<file path="src/rtl/door_lock_ctrl.sv">
`default_nettype none
// ==== door_lock_ctrl : N-door timed lock driver with availability flags and ajar alarm ====
// Revision 1.0
module door_lock_ctrl #(
  parameter int N_DOORS   = 1,
  parameter int CLK_HZ    = 50_000_000,
  parameter int UNLOCK_MS = 3000,
  parameter int AJAR_MS   = 30000
) (
  input  logic               FPGA_CLK1_50,
  input  logic               reset_n,
  input  logic [N_DOORS-1:0] available,
  input  logic [N_DOORS-1:0] unavailable,
  input  logic [N_DOORS-1:0] unlock_req,
  input  logic [N_DOORS-1:0] door_open,
  output logic [N_DOORS-1:0] lock_output,
  output logic [N_DOORS-1:0] room_available,
  output logic [N_DOORS-1:0] denied,
  output logic [N_DOORS-1:0] ajar_alarm
);

  localparam int UNLOCK_CYC = CLK_HZ / 1000 * UNLOCK_MS;
  localparam int AJAR_CYC   = CLK_HZ / 1000 * AJAR_MS;
  localparam int MAX_CYC    = (UNLOCK_CYC > AJAR_CYC) ? UNLOCK_CYC : AJAR_CYC;
  localparam int TIMER_W    = (MAX_CYC > 1) ? $clog2(MAX_CYC) : 1;

  localparam logic [TIMER_W-1:0] UNLOCK_LAST = TIMER_W'(UNLOCK_CYC - 1);
  localparam logic [TIMER_W-1:0] AJAR_LAST   = TIMER_W'(AJAR_CYC - 1);
  localparam logic [TIMER_W-1:0] TIMER_MAX   = '1;

  typedef enum logic [1:0] {
    ST_LOCKED   = 2'd0,
    ST_UNLOCKED = 2'd1,
    ST_OPEN     = 2'd2,
    ST_ALARM    = 2'd3
  } state_t;

  logic [N_DOORS-1:0] sync_meta;
  logic [N_DOORS-1:0] dso;

  // Door sensors are asynchronous to the clock.
  always_ff @(posedge FPGA_CLK1_50 or negedge reset_n) begin
    if (!reset_n) begin
      sync_meta <= '0;
      dso       <= '0;
    end else begin
      sync_meta <= door_open;
      dso       <= sync_meta;
    end
  end

  // Clearing wins over setting when both pulse together.
  always_ff @(posedge FPGA_CLK1_50 or negedge reset_n) begin
    if (!reset_n) begin
      room_available <= '0;
    end else begin
      room_available <= (room_available | available) & ~unavailable;
    end
  end

  for (genvar d = 0; d < N_DOORS; d++) begin : g_door
    state_t             state;
    state_t             state_nxt;
    logic [TIMER_W-1:0] timer;
    logic [TIMER_W-1:0] timer_nxt;
    logic               denied_nxt;
    logic               lock_reg;
    logic               alarm_reg;
    logic               denied_reg;

    always_comb begin
      state_nxt  = state;
      timer_nxt  = timer;
      denied_nxt = 1'b0;
      case (state)
        ST_LOCKED: begin
          timer_nxt = '0;
          if (dso[d]) begin
            state_nxt = ST_OPEN;
          end else if (unlock_req[d]) begin
            if (room_available[d]) begin
              state_nxt = ST_UNLOCKED;
            end else begin
              denied_nxt = 1'b1;
            end
          end
        end
        ST_UNLOCKED: begin
          if (unavailable[d]) begin
            state_nxt = ST_LOCKED;
          end else if (dso[d]) begin
            state_nxt = ST_OPEN;
          end else if (unlock_req[d]) begin
            timer_nxt = '0;
          end else if (timer == UNLOCK_LAST) begin
            state_nxt = ST_LOCKED;
          end else if (timer != TIMER_MAX) begin
            timer_nxt = timer + 1'b1;
          end
        end
        ST_OPEN: begin
          if (!dso[d]) begin
            state_nxt = ST_LOCKED;
          end else if (timer == AJAR_LAST) begin
            state_nxt = ST_ALARM;
          end else if (timer != TIMER_MAX) begin
            timer_nxt = timer + 1'b1;
          end
        end
        ST_ALARM: begin
          if (!dso[d]) begin
            state_nxt = ST_LOCKED;
          end
        end
        default: begin
          state_nxt = ST_LOCKED;
        end
      endcase
      if (state_nxt != state) begin
        timer_nxt = '0;
      end
    end

    // Outputs are registered from the next state so they change with the state itself.
    always_ff @(posedge FPGA_CLK1_50 or negedge reset_n) begin
      if (!reset_n) begin
        state      <= ST_LOCKED;
        timer      <= '0;
        lock_reg   <= 1'b0;
        alarm_reg  <= 1'b0;
        denied_reg <= 1'b0;
      end else begin
        state      <= state_nxt;
        timer      <= timer_nxt;
        lock_reg   <= (state_nxt == ST_UNLOCKED);
        alarm_reg  <= (state_nxt == ST_ALARM);
        denied_reg <= denied_nxt;
      end
    end

    assign lock_output[d] = lock_reg;
    assign ajar_alarm[d]  = alarm_reg;
    assign denied[d]      = denied_reg;
  end

endmodule
`default_nettype wire

</file>
<file path="config.mk">
export PLATFORM = ihp-sg13g2
export DESIGN_NAME = door_lock_ctrl
export DESIGN_NICKNAME = d
export VERILOG_FILES = /design/src/rtl/door_lock_ctrl.sv
export SDC_FILE = /design/constraint.sdc
export NUM_CORES = 1
export LEC_CHECK = 0
export BUFFER_PORTS_ARGS = -buffer_cell sg13g2_buf_2
export CAP_MARGIN = 30
export CORE_MARGIN = 20
export CORE_UTILIZATION = 50
export CTS_CLUSTER_DIAMETER = 60
export DETAILED_ROUTE_END_ITERATION = 8
export MAX_ROUTING_LAYER = Metal4
export PLACE_DENSITY_LB_ADDON = 0.25
export SLEW_MARGIN = 20
export SYNTH_ARGS = -nofsm -noshare
export SYNTH_HDL_FRONTEND = slang
export SYNTH_SLANG_ARGS = --single-unit
</file>
<file path="constraint.sdc">
create_clock -name FPGA_CLK1_50 -period 2.75 [get_ports FPGA_CLK1_50]
set_clock_uncertainty 0.1 [all_clocks]
set_input_delay 0.4125 -clock FPGA_CLK1_50 [delete_from_list [all_inputs] [get_ports FPGA_CLK1_50]]
set_output_delay 0.4125 -clock FPGA_CLK1_50 [all_outputs]
set_load 0.01 [all_outputs]
</file>
==> results.txt, run 1 <==
The flow ran to the end, and the final reports show no timing, DRC or antenna violations. The total power divided by cell area came out at 234.3 nW/um^2. For the total chip power, the log shows 1.066 mW.

The die is 133.6 um wide. Timing analysis after detailed placement gives a worst setup slack of 0.6848 ns. The most numerous cell type found on the critical path is sg13g2_nand4_1.

By count the netlist is led by sg13g2_dfrbpq_1, sg13g2_a21o_1, sg13g2_o21ai_1. Broken down by cell family, the worst path's largest delay share belongs to simple AND/OR/NAND/NOR gates. The final total negative setup slack was 0 ns; the number of global-route vias before repair was 2081. The number of max-cap violations is 0. The most instantiated flip-flop cell in the synthesis netlist was sg13g2_dfrbpq_1. The design received a total of 0 well taps at floorplan. The final layout contains 307 nets. In the final layout, the registers with the most flip-flops are g_door.timer x31, g_door.state x2. The signal on the critical path passes through and4_1 > nand4_1 > nor4_2 > nand4_1 > buf_1 > a21oi_2 > a21o_1. 0 antenna diodes ended up in the layout. The mapped netlist covers 4382 um^2.

The vias per cell is 7.050. Setup repair after global routing left no endpoint under its margin. The largest net degree at the start of global routing came out at 9. The number of placement rows is 24. The tools report the number of top-level design ports as 10. Worst hold-check path type: reg2reg. The core utilization of the finished layout is 0.5387. The number of max-fanout violations in the final report is 0. Counting tap cells, the placed design contains a total of 290 instances.

For the max-slew violation count, the log shows 0. Yosys attributes the largest share of cell area to sg13g2_dfrbpq_1, sg13g2_a21o_1, sg13g2_o21ai_1. The core region is 8448 um^2. Subtracting the final worst setup slack from the clock period gives 2.096 ns. Clock sink count: 39. The logs give 0.08810 for the global router's overall resource usage and 12790 um for the first-pass GRT wire length. The run gives 0 as the setup-violating endpoint count in the final report. On the critical path, the stage with the largest delay is an instance of sg13g2_nand4_1. In this run, post-CTS hold repair placed 0 buffers. Weighted congestion reported at the end of routability-driven placement: 0.5602. Wire length after detailed routing: 7633 um. For the remaining antenna violation count, the log shows 0.

DRC violation count after routing: 0. The clock slew at the register clock pins of the worst setup and hold paths is 0.05 ns, and the overall die height is 133.6 um. Number of flip-flops under the largest register name: 31. The die area is 17850 um^2. For flop-to-flop paths, the worst setup slack is 0.65 ns. Count of buffers added by post-CTS timing repair for setup: 0. The tools report the wire length on Metal2 as 3868 um. The run gives 275 as the gate count of the mapped netlist. The total overflow left after global routing is 0. In this run, the number of DRC markers left after iteration 0 of detailed routing was 149. The tools report the worst supply voltage drop on vdd as 0.001501 V.

The number of antenna violations at the first check in global routing is 0, and the layout overhead on the synthesized area is 3.851%. STA classifies the critical path endpoint as a flop. Once detailed placement completed, the half-perimeter wirelength came to 5718 um. Data arrives at the worst endpoint at 2.11 ns.

The mean cell area of the mapped netlist works out to 15.93 um^2. For the sequential area share after synthesis, the log shows 0.4360. For the number of buffers created by CTS, the log shows 9. The tools report the number of levels the H-tree was split into as 3.

The stage delay of the slowest cell on the critical path is 0.35 ns, and the number of search-and-repair iterations in the first detailed-routing pass is 4. Worst-case headroom to the max-slew limit: 0.8464. Dividing the detail-routed wire length by the instance count gives 25.44 um. Gates resized during post-CTS repair numbered 0. In this run, synthesis produced a sequential element count of 39.

Detailed routing placed a total of 244 um of wire on Metal4. At the pin with the least slew margin, the transition time is 0.3853 ns. The period utilization came out at 0.7623.

The worst path meets setup with 0.6538 ns of slack. For the fmax, the log shows 0.4770 GHz. Worst-path maximum fanout: 8. The kind of critical path is reg2reg. The count of buffers from port buffering is 9, and the clock latency on the worst-skew pair is 0.23 ns. The total number of vias is 2115.

The tools report the synthesized netlist net count as 281. The root buffer selected by CTS was sg13g2_buf_4. The routed design uses 3521 um of Metal3 wire. The logs give 2 for the deepest clock path buffer count and 2.76 ns for the required time of the worst setup path.

Excluding fillers, the count of instances in the completed layout stands at 300. TritonCTS built the clock tree. The most common cell in the synthesized netlist is sg13g2_dfrbpq_1. The yosys synthesis warning count was 1.

The register with the most flip-flops in the final layout is g_door.timer. The sum of buffers and inverters on the critical path is 1, and the ratio of cells with drive above 1 in the final layout is 0.1200. sg13g2_dfrbpq_1 takes more of the synthesized area than any other cell. The tools report the static leakage as 259.0 nW. The top-area cell type share of the netlist area is 0.4360.

The run gives 0.5187 as the starting density of the core. Synthesis instantiated 32 different standard cells from the library. The final hold violation count came out at 0. The critical path launch point type is a flop.
## path summary, 6_finish.rpt
kind | from | end | depth (start not counted)
max | g_door[0].timer[9] | g_door[0].timer[12] | 7
min | sync_meta | dso | 0
max reg2reg | g_door[0].timer[9] | g_door[0].timer[12] | 7
min reg2reg | sync_meta | dso | 0
max in group asynchronous | reset_n | g_door[0].timer[1] | 3
min in group asynchronous | reset_n | g_door[0].timer[27] | 1
## placed cells by master (no fill, tap or decap), types with 5 or more instances in the layout
| cell type | n |
|---|---|
| sg13g2_nor4_1 | 6 |
| sg13g2_nand4_1 | 14 |
| sg13g2_nand3_1 | 15 |
| sg13g2_nand2b_1 | 17 |
| sg13g2_buf_2 | 10 |
| sg13g2_inv_1 | 12 |
| sg13g2_a21o_1 | 28 |
| sg13g2_and4_1 | 6 |
| sg13g2_a21oi_1 | 10 |
| sg13g2_a21oi_2 | 10 |
| sg13g2_nor2_1 | 13 |
| sg13g2_buf_1 | 19 |
| sg13g2_buf_4 | 10 |
| sg13g2_nor3_1 | 9 |
| sg13g2_dfrbpq_1 | 39 |
| sg13g2_and3_1 | 7 |
| sg13g2_and2_1 | 7 |
| sg13g2_o21ai_1 | 24 |
| sg13g2_nand2_1 | 17 |
| sg13g2_nand3b_1 | 5 |
## logic make-up after synthesis
logic type,Yosys count,synth area share
AOI/OAI and AO/OA,77,0.1979
buffers and inverters,26,0.06170
and+or+nand+nor,133,0.3044
DFF,39,0.4360
## layer usage
metal,vias to the layer above,part of all wire,global-route usage
Metal2,974,0.51,0.1592
Metal3,60,0.46,0.1008
Metal1,1081,-,-
Metal5,-,0,-
Metal4,0,0.032,0
## metrics by stage
stage | hold slack (ns) | instance area (um^2)
after CTS | 0.09957 | 4551
final | 0.09809 | 4551
after detailed placement | 0.08839 | 4414
after global routing | 0.1104 | 4551
after global placement | 0.08439 | 4414
after floorplan | 0.08358 | 4382
## worst register-to-register path: stages, from the launching register on
cell and delay (ns):
sg13g2_dfrbpq_1 0.27, sg13g2_and4_1 0.20, sg13g2_nand4_1 0.35, sg13g2_nor4_2 0.26, sg13g2_nand4_1 0.33, sg13g2_buf_1 0.30, sg13g2_a21oi_2 0.10, sg13g2_a21o_1 0.08
## layout make-up
| type | instances | area (um^2) |
|---|---|---|
| flip-flops and latches | 39 | 1911 |
| fillers | 492 | 3897 |
| inverters | 11 | 59.88 |
| multi-input cells | 210 | 2201 |
| clock buffers | 9 | 130.6 |
| clock inverters | 1 | 5.443 |
| repair buffers | 30 | 243.1 |
## power breakdown
group | internal [mW] | switching, mW | total, mW
Clock | 0.121 | 0.128 | 0.249
Sequential | 0.771 | 0.00468 | 0.776
Combinational | 0.0165 | 0.0255 | 0.0420
No activity file was read; power rests on OpenSTA's default activity.
==> run 2: changes to the inputs <==
clock period = 1.95 ns   (was 2.75 ns; I/O delays follow)
==> results.txt, run 2 (synthesized netlist as in run 1, its figures left out) <==
Power spread over the standard cell area amounts to 324.4 nW/um^2. The starting density of the core is 0.5187, and the width of the die is 133.6 um. The total overflow left after global routing is 0. In this run the worst setup path terminates at g_door[0].timer[12]. The final hold violation count was 0; the number of placement rows was 24. Derived from the worst setup path, the maximum achievable clock frequency is 0.5445 GHz.

Total power for the finished layout comes to 1.522 mW. In this run the critical register-to-register path is launched from g_door[0].timer[20]. Gates resized during post-CTS repair numbered 0. The clock period could shrink to 1.836 ns. 10 I/O pins were placed. The run gives 0 as the number of max-cap violations. Data arrives at the worst endpoint at 1.86 ns. Flop-to-flop setup slack: 0.11 ns. The top cell types in the final layout, fill and taps aside, are sg13g2_dfrbpq_1, sg13g2_a21o_1, sg13g2_buf_1. After detailed routing, the average wire length per cell comes to 24.95 um. Counting cells, the worst reg-to-reg path comes to 8. Using the TritonRoute via totals, the vias-per-cell ratio works out to 6.714.

For the clock latency on the worst-skew pair, the log shows 0.23 ns. The worst setup path startpoint is g_door[0].timer[20]. More flip-flops sit in one register than any other, and that register is g_door.timer.

Buffers inserted to repair hold after CTS numbered 0. The worst-case headroom to the max-slew limit is 0.8802. The count of buffers from port buffering is 9, and the worst supply voltage drop on vdd is 0.002572 V. The core region is 8448 um^2. Counting the fill cells in the layout gives 488.

The number of max-fanout violations in the final report was 0; the period utilization was 0.9418. The kind of critical path was reg2reg. The die covers 17850 um^2. The number of antenna repair diodes came out at 0. In the final design database the tool counted 318 nets. The run gives 0 ns as the final total negative setup slack.

The first global-routing pass estimated 12730 um of wire. The tools report the root buffer selected by CTS as sg13g2_buf_4. The run gives 107 as the detailed router's first-iteration violation count. TritonCTS created 9 clock buffers. The clock passes through at most 2 buffers. Max-slew violation count: 0. The tools report the capturing element type of the critical path as a flop. The most common library cell in the layout ignoring fill and taps is sg13g2_dfrbpq_1. In the final layout, flip-flops and latches occupy 1911 um^2. The count of buffers added by post-CTS timing repair for setup was 0; the worst-path maximum fanout was 8.

The remaining antenna violation count came out at 0. Clock tree synthesis found a total of 39 sinks. Summed over all cells, the static leakage comes to 251.1 nW. The global router's overall resource usage is 0.08826, and the number of search-and-repair iterations in the first detailed-routing pass is 4. Entering global routing, the biggest net connects 9 pins. The post-DP HPWL is 5871 um, and the setup-violating endpoint count in the final report is 0. The H-tree was split into 3 levels. For the required time of the worst setup path, the log shows 1.97 ns. Detailed routing inserted a total of 2088 vias. The register with the most flip-flops in the layout has 31 of them.

The min-delay analysis places its worst path in the category in2reg. The destination of the worst register-to-register timing path was g_door[0].timer[12]. The clock slew at the register clock pins of the worst setup and hold paths was 0.05 ns; the wire length after detailed routing was 7759 um. For this run, design rule violations remaining after detail routing come to 0. In the final layout, the registers with the most flip-flops are g_door.timer x31, g_door.state x2. The flow ran to the end, and the final reports show no timing, DRC or antenna violations. Setup repair after global routing left no endpoint under its margin. At the pin with the least slew margin, the transition time is 0.3004 ns.

The layout overhead on the synthesized area was 7.081%. The floorplan step set the die height to 133.6 um. Summing all multi-input logic gate instances after layout gives 2201 um^2. The number of antenna violations at the first check in global routing was 0. At the end of routability-driven placement, the weighted congestion stood at 0.5636. The number of global-route vias before repair is 2145. TritonCTS built the clock tree. The ratio of cells with drive above 1 in the final layout is 0.1318. The critical path launch point type is a flop.

For this floorplan the total number of well-tap instances is 0.
run 2: cell count changes in the layout (fill, tap and decap cells not counted):
cell | previous run | this run
sg13g2_buf_1 | 19 | 25
sg13g2_buf_2 | 10 | 12
sg13g2_buf_4 | 10 | 9
sg13g2_buf_8 | 0 | 4
run 2: how the worst min path moves through the flow:
stage	startpoint	end	slack, ns	depth (start not counted)
5_1_grt	door_open	sync_meta	0.02	1
3_5_place_dp	sync_meta	dso	0.1	0
3_3_place_gp	sync_meta	dso	0.08	0
2_1_floorplan	sync_meta	dso	0.08	0
4_1_cts	door_open	sync_meta	0.03	1
6_report	door_open	sync_meta	0.05	1
run 2: stage by stage:
stage	setup slack (ns)	hold WS (ns)	util	cell area [um^2]	std cells
after global placement	0.1779	0.08465	0.5393	4556	301
after global routing	0.01403	0.01990	0.5554	4692	311
final	0.1135	0.04694	0.5554	4692	311
after floorplan	0.4099	0.08358	-	4382	275
after CTS	0.1094	0.03445	0.5554	4692	311
after detailed placement	0.1339	0.09680	0.5393	4556	301
run 2: final cells by class:
cell class                 instances  area share
multi-input combinational        210      0.4691
sequential                        39      0.4072
timing repair buffer              41     0.08198
clock buffer                       9     0.02784
inverter                          11     0.01276
clock inverter                     1    0.001160
run 2: worst max-delay path: stages, from the launching register on:
cell	delay, ns
sg13g2_dfrbpq_1	0.25
sg13g2_and4_1	0.27
sg13g2_and4_1	0.18
sg13g2_nand4_1	0.19
sg13g2_a22oi_1	0.24
sg13g2_buf_8	0.14
sg13g2_buf_2	0.13
sg13g2_o21ai_1	0.10
sg13g2_a21o_1	0.13
run 2: report_power, final:
part / total [mW] / internal [mW] / switching [mW]
Clock: 0.357 / 0.171 / 0.187
Combinational: 0.0702 / 0.0320 / 0.0382
Sequential: 1.09 / 1.09 / 0.00756
run 2: per-layer routing:
metal | global-route usage | up-vias | wire length [um]
Metal3 | 0.1036 | 30 | 3480
Metal4 | 0 | 0 | 138
Metal5 | - | - | 0
Metal1 | - | 1104 | -
Metal2 | 0.1560 | 954 | 4140
==> run 3: changes to the inputs <==
CORE_ASPECT_RATIO = 0.8   (was unset)
HOLD_SLACK_MARGIN = 0.03   (was unset)
==> results.txt, run 3 (synthesized netlist as in run 1, its figures left out) <==
The logs give 0 for the max-slew violation count and 0 for the number of antenna repair diodes. Critical path launch point type: a flop. The logs give 0 for the number of antenna violations at the first check in global routing and 0 for the final hold violation count.

Walking the worst path, the cells encountered are and3_2 > nand4_1 > nor4_2 > nand4_1 > buf_2 > buf_1 > a21oi_1 > a21o_1. Top register by number of flip-flops: g_door.timer. The count of nets left with antenna violations once routing finished came out at 0. The run gives 321 as the number of nets in the finished design. The die is 123.7 um tall. The stage delay of the slowest cell on the critical path is 0.26 ns. The global router's overall resource usage was 0.08590. Buffers inserted during clock tree synthesis total 9. Entering global routing, the biggest net connects 9 pins. The initialized floorplan defines 21 standard-cell rows.

The worst-case headroom to the max-slew limit came out at 0.8918. In this run the worst setup path begins at g_door[0].timer[0]. The area occupied by multi-input gates was 2214 um^2.

Leaving out fill and tap cells, the most frequent cell in the layout is sg13g2_dfrbpq_1. The run finished with clean final reports. The deepest clock path buffer count is 2. Setup repair after global routing left no endpoint under its margin.

The actual transition at the worst max-transition pin was 0.2713 ns; the post-DP HPWL was 5697 um. Along the worst path, the maximum fanout reaches 8. The total power divided by cell area came out at 323.7 nW/um^2.

The filler cells instantiated in the layout total 452. In the final timing run, aggregate negative setup slack is 0 ns. The kind of cell adding the most delay to the critical path was simple AND/OR/NAND/NOR gates. The core footprint is 8268 um^2. The number of top-level design ports was 10; the number of max-fanout violations in the final report was 0. The die covers 17900 um^2. The kind of critical path was reg2reg. In this run the clock root is driven by a sg13g2_buf_4. Using the TritonRoute via totals, the vias-per-cell ratio works out to 6.787. For the fmax, the log shows 0.5618 GHz. The average wire length per cell after detail routing is 24.59 um. The startpoint identified for the worst hold timing path is unavailable. Wire length after detailed routing: 7722 um. The logs give 12920 um for the first-pass GRT wire length and 0.5812 for the weighted congestion reported at the end of routability-driven placement. The slowest stage of the critical path belongs to the cell sg13g2_dfrbpq_1. The floorplan step set the die width to 144.7 um. The critical path contains buffers and inverters numbering 2 combined. The worst supply voltage drop on vdd came out at 0.003898 V. The detailed router finished its first iteration with 108 violations. The starting density of the core was 0.5300. STA classifies the critical path endpoint as a flop. Final hold analysis gives a worst-case slack of 0.1020 ns. In this run the worst hold path is classified as in2reg. The DRC violation count after routing is 0. The count of buffers added on input and output ports is 9.

The number of search-and-repair iterations in the first detailed-routing pass came out at 4. Static leakage: 244.1 nW. The register with the most flip-flops in the layout has 31 of them. The overflow left after global routing came out at 0. The cell that appears most often on the critical path is sg13g2_nand4_1. The startpoint of the lowest-slack register-to-register path is g_door[0].timer[0]. The top cell types in the final layout, fill and taps aside, are sg13g2_dfrbpq_1, sg13g2_a21o_1, sg13g2_buf_1. Data arrives at the worst endpoint at 1.79 ns. Number of global-route vias before repair: 2184. The tool flagged a number of max-cap violations equal to 0.

Clock latency on the worst-skew pair: 0.23 ns. Setup violations remaining at the end of the flow were counted as 0. For the total number of vias, the log shows 2131. Relative to the synthesized area, the layout overhead comes to 6.708%. The design received a total of 0 well taps at floorplan.

The period utilization is 0.9127. The ratio of cells with drive above 1 in the final layout is 0.1338, and the time the worst path needs with I/O delays and setup is 1.780 ns. The clock slew at the register clock pins of the worst setup and hold paths works out to 0.04 ns. Summing all flip-flop and latch instances after layout gives 1911 um^2. STA puts the critical path data required time at 1.96 ns. The largest registers in the layout are g_door.timer x31, g_door.state x2. Counting every sink on the clock net gives 39. The clock tree synthesis step divided the H-tree into 3 levels. TritonCTS built the clock tree.
[run 3: layer usage]
| metal | global-route usage | wire, um |
|---|---|---|
| Metal5 | - | 0 |
| Metal4 | 0 | 120 |
| Metal3 | 0.1064 | 3754 |
| Metal2 | 0.1443 | 3847 |
[run 3: cell type report]
| class | instances | share of cell area |
|---|---|---|
| clock buffers | 9 | 0.02794 |
| inverters | 11 | 0.01281 |
| clock inverters | 1 | 0.001164 |
| flip-flops and latches | 39 | 0.4086 |
| multi-input cells | 210 | 0.4734 |
| repair buffers | 44 | 0.07606 |
[run 3: path summary, 6_finish.rpt]
| check | end | slack (ns) | depth (start not counted) |
|---|---|---|---|
| max in group asynchronous | g_door[0].timer[7] | 1.07 | 3 |
| worst max register to register | g_door[0].timer[26] | 0.17 | 8 |
| worst min-delay path | room_available | 0.10 | 2 |
| worst min register to register | dso | 0.11 | 0 |
| worst max-delay path | g_door[0].timer[26] | 0.17 | 8 |
| min in group asynchronous | g_door[0].timer[12] | 0.15 | 1 |
[run 3: worst reg2reg max path, delay by kind of cell (launching register included)]
kind	cells	stage delay, ns
flip-flops	1	0.26
buffers and inverters	2	0.30
AND/OR/NAND/NOR	4	0.84
AO/OA/AOI/OAI	2	0.17
[run 3: metrics by stage]
stage / utilization / std cells / instance area, um^2 / setup WS, ns / power [mW]
after floorplan: - / 275 / 4382 / 0.4099 / 1.144
after global placement: 0.5433 / 301 / 4492 / 0.1445 / 1.167
after detailed placement: 0.5433 / 301 / 4492 / 0.1087 / 1.168
after CTS: 0.5598 / 311 / 4629 / 0.09795 / 1.518
after global routing: 0.5655 / 314 / 4676 / 0.002001 / 1.556
final: 0.5655 / 314 / 4676 / 0.1702 / 1.514
[run 3: what timing repair did]
item / 4_1_cts / 5_1_grt
gates resized for setup: 0 / 4
hold endpoints to repair: 0 / 1
setup buffers: 0 / 2
setup endpoints to repair: 0 / 18
hold buffers: 0 / 1
[run 3: where the power goes]
group	internal (mW)	switching [mW]
Sequential	1.09	0.00701
Combinational	0.0263	0.0367
Clock	0.171	0.186
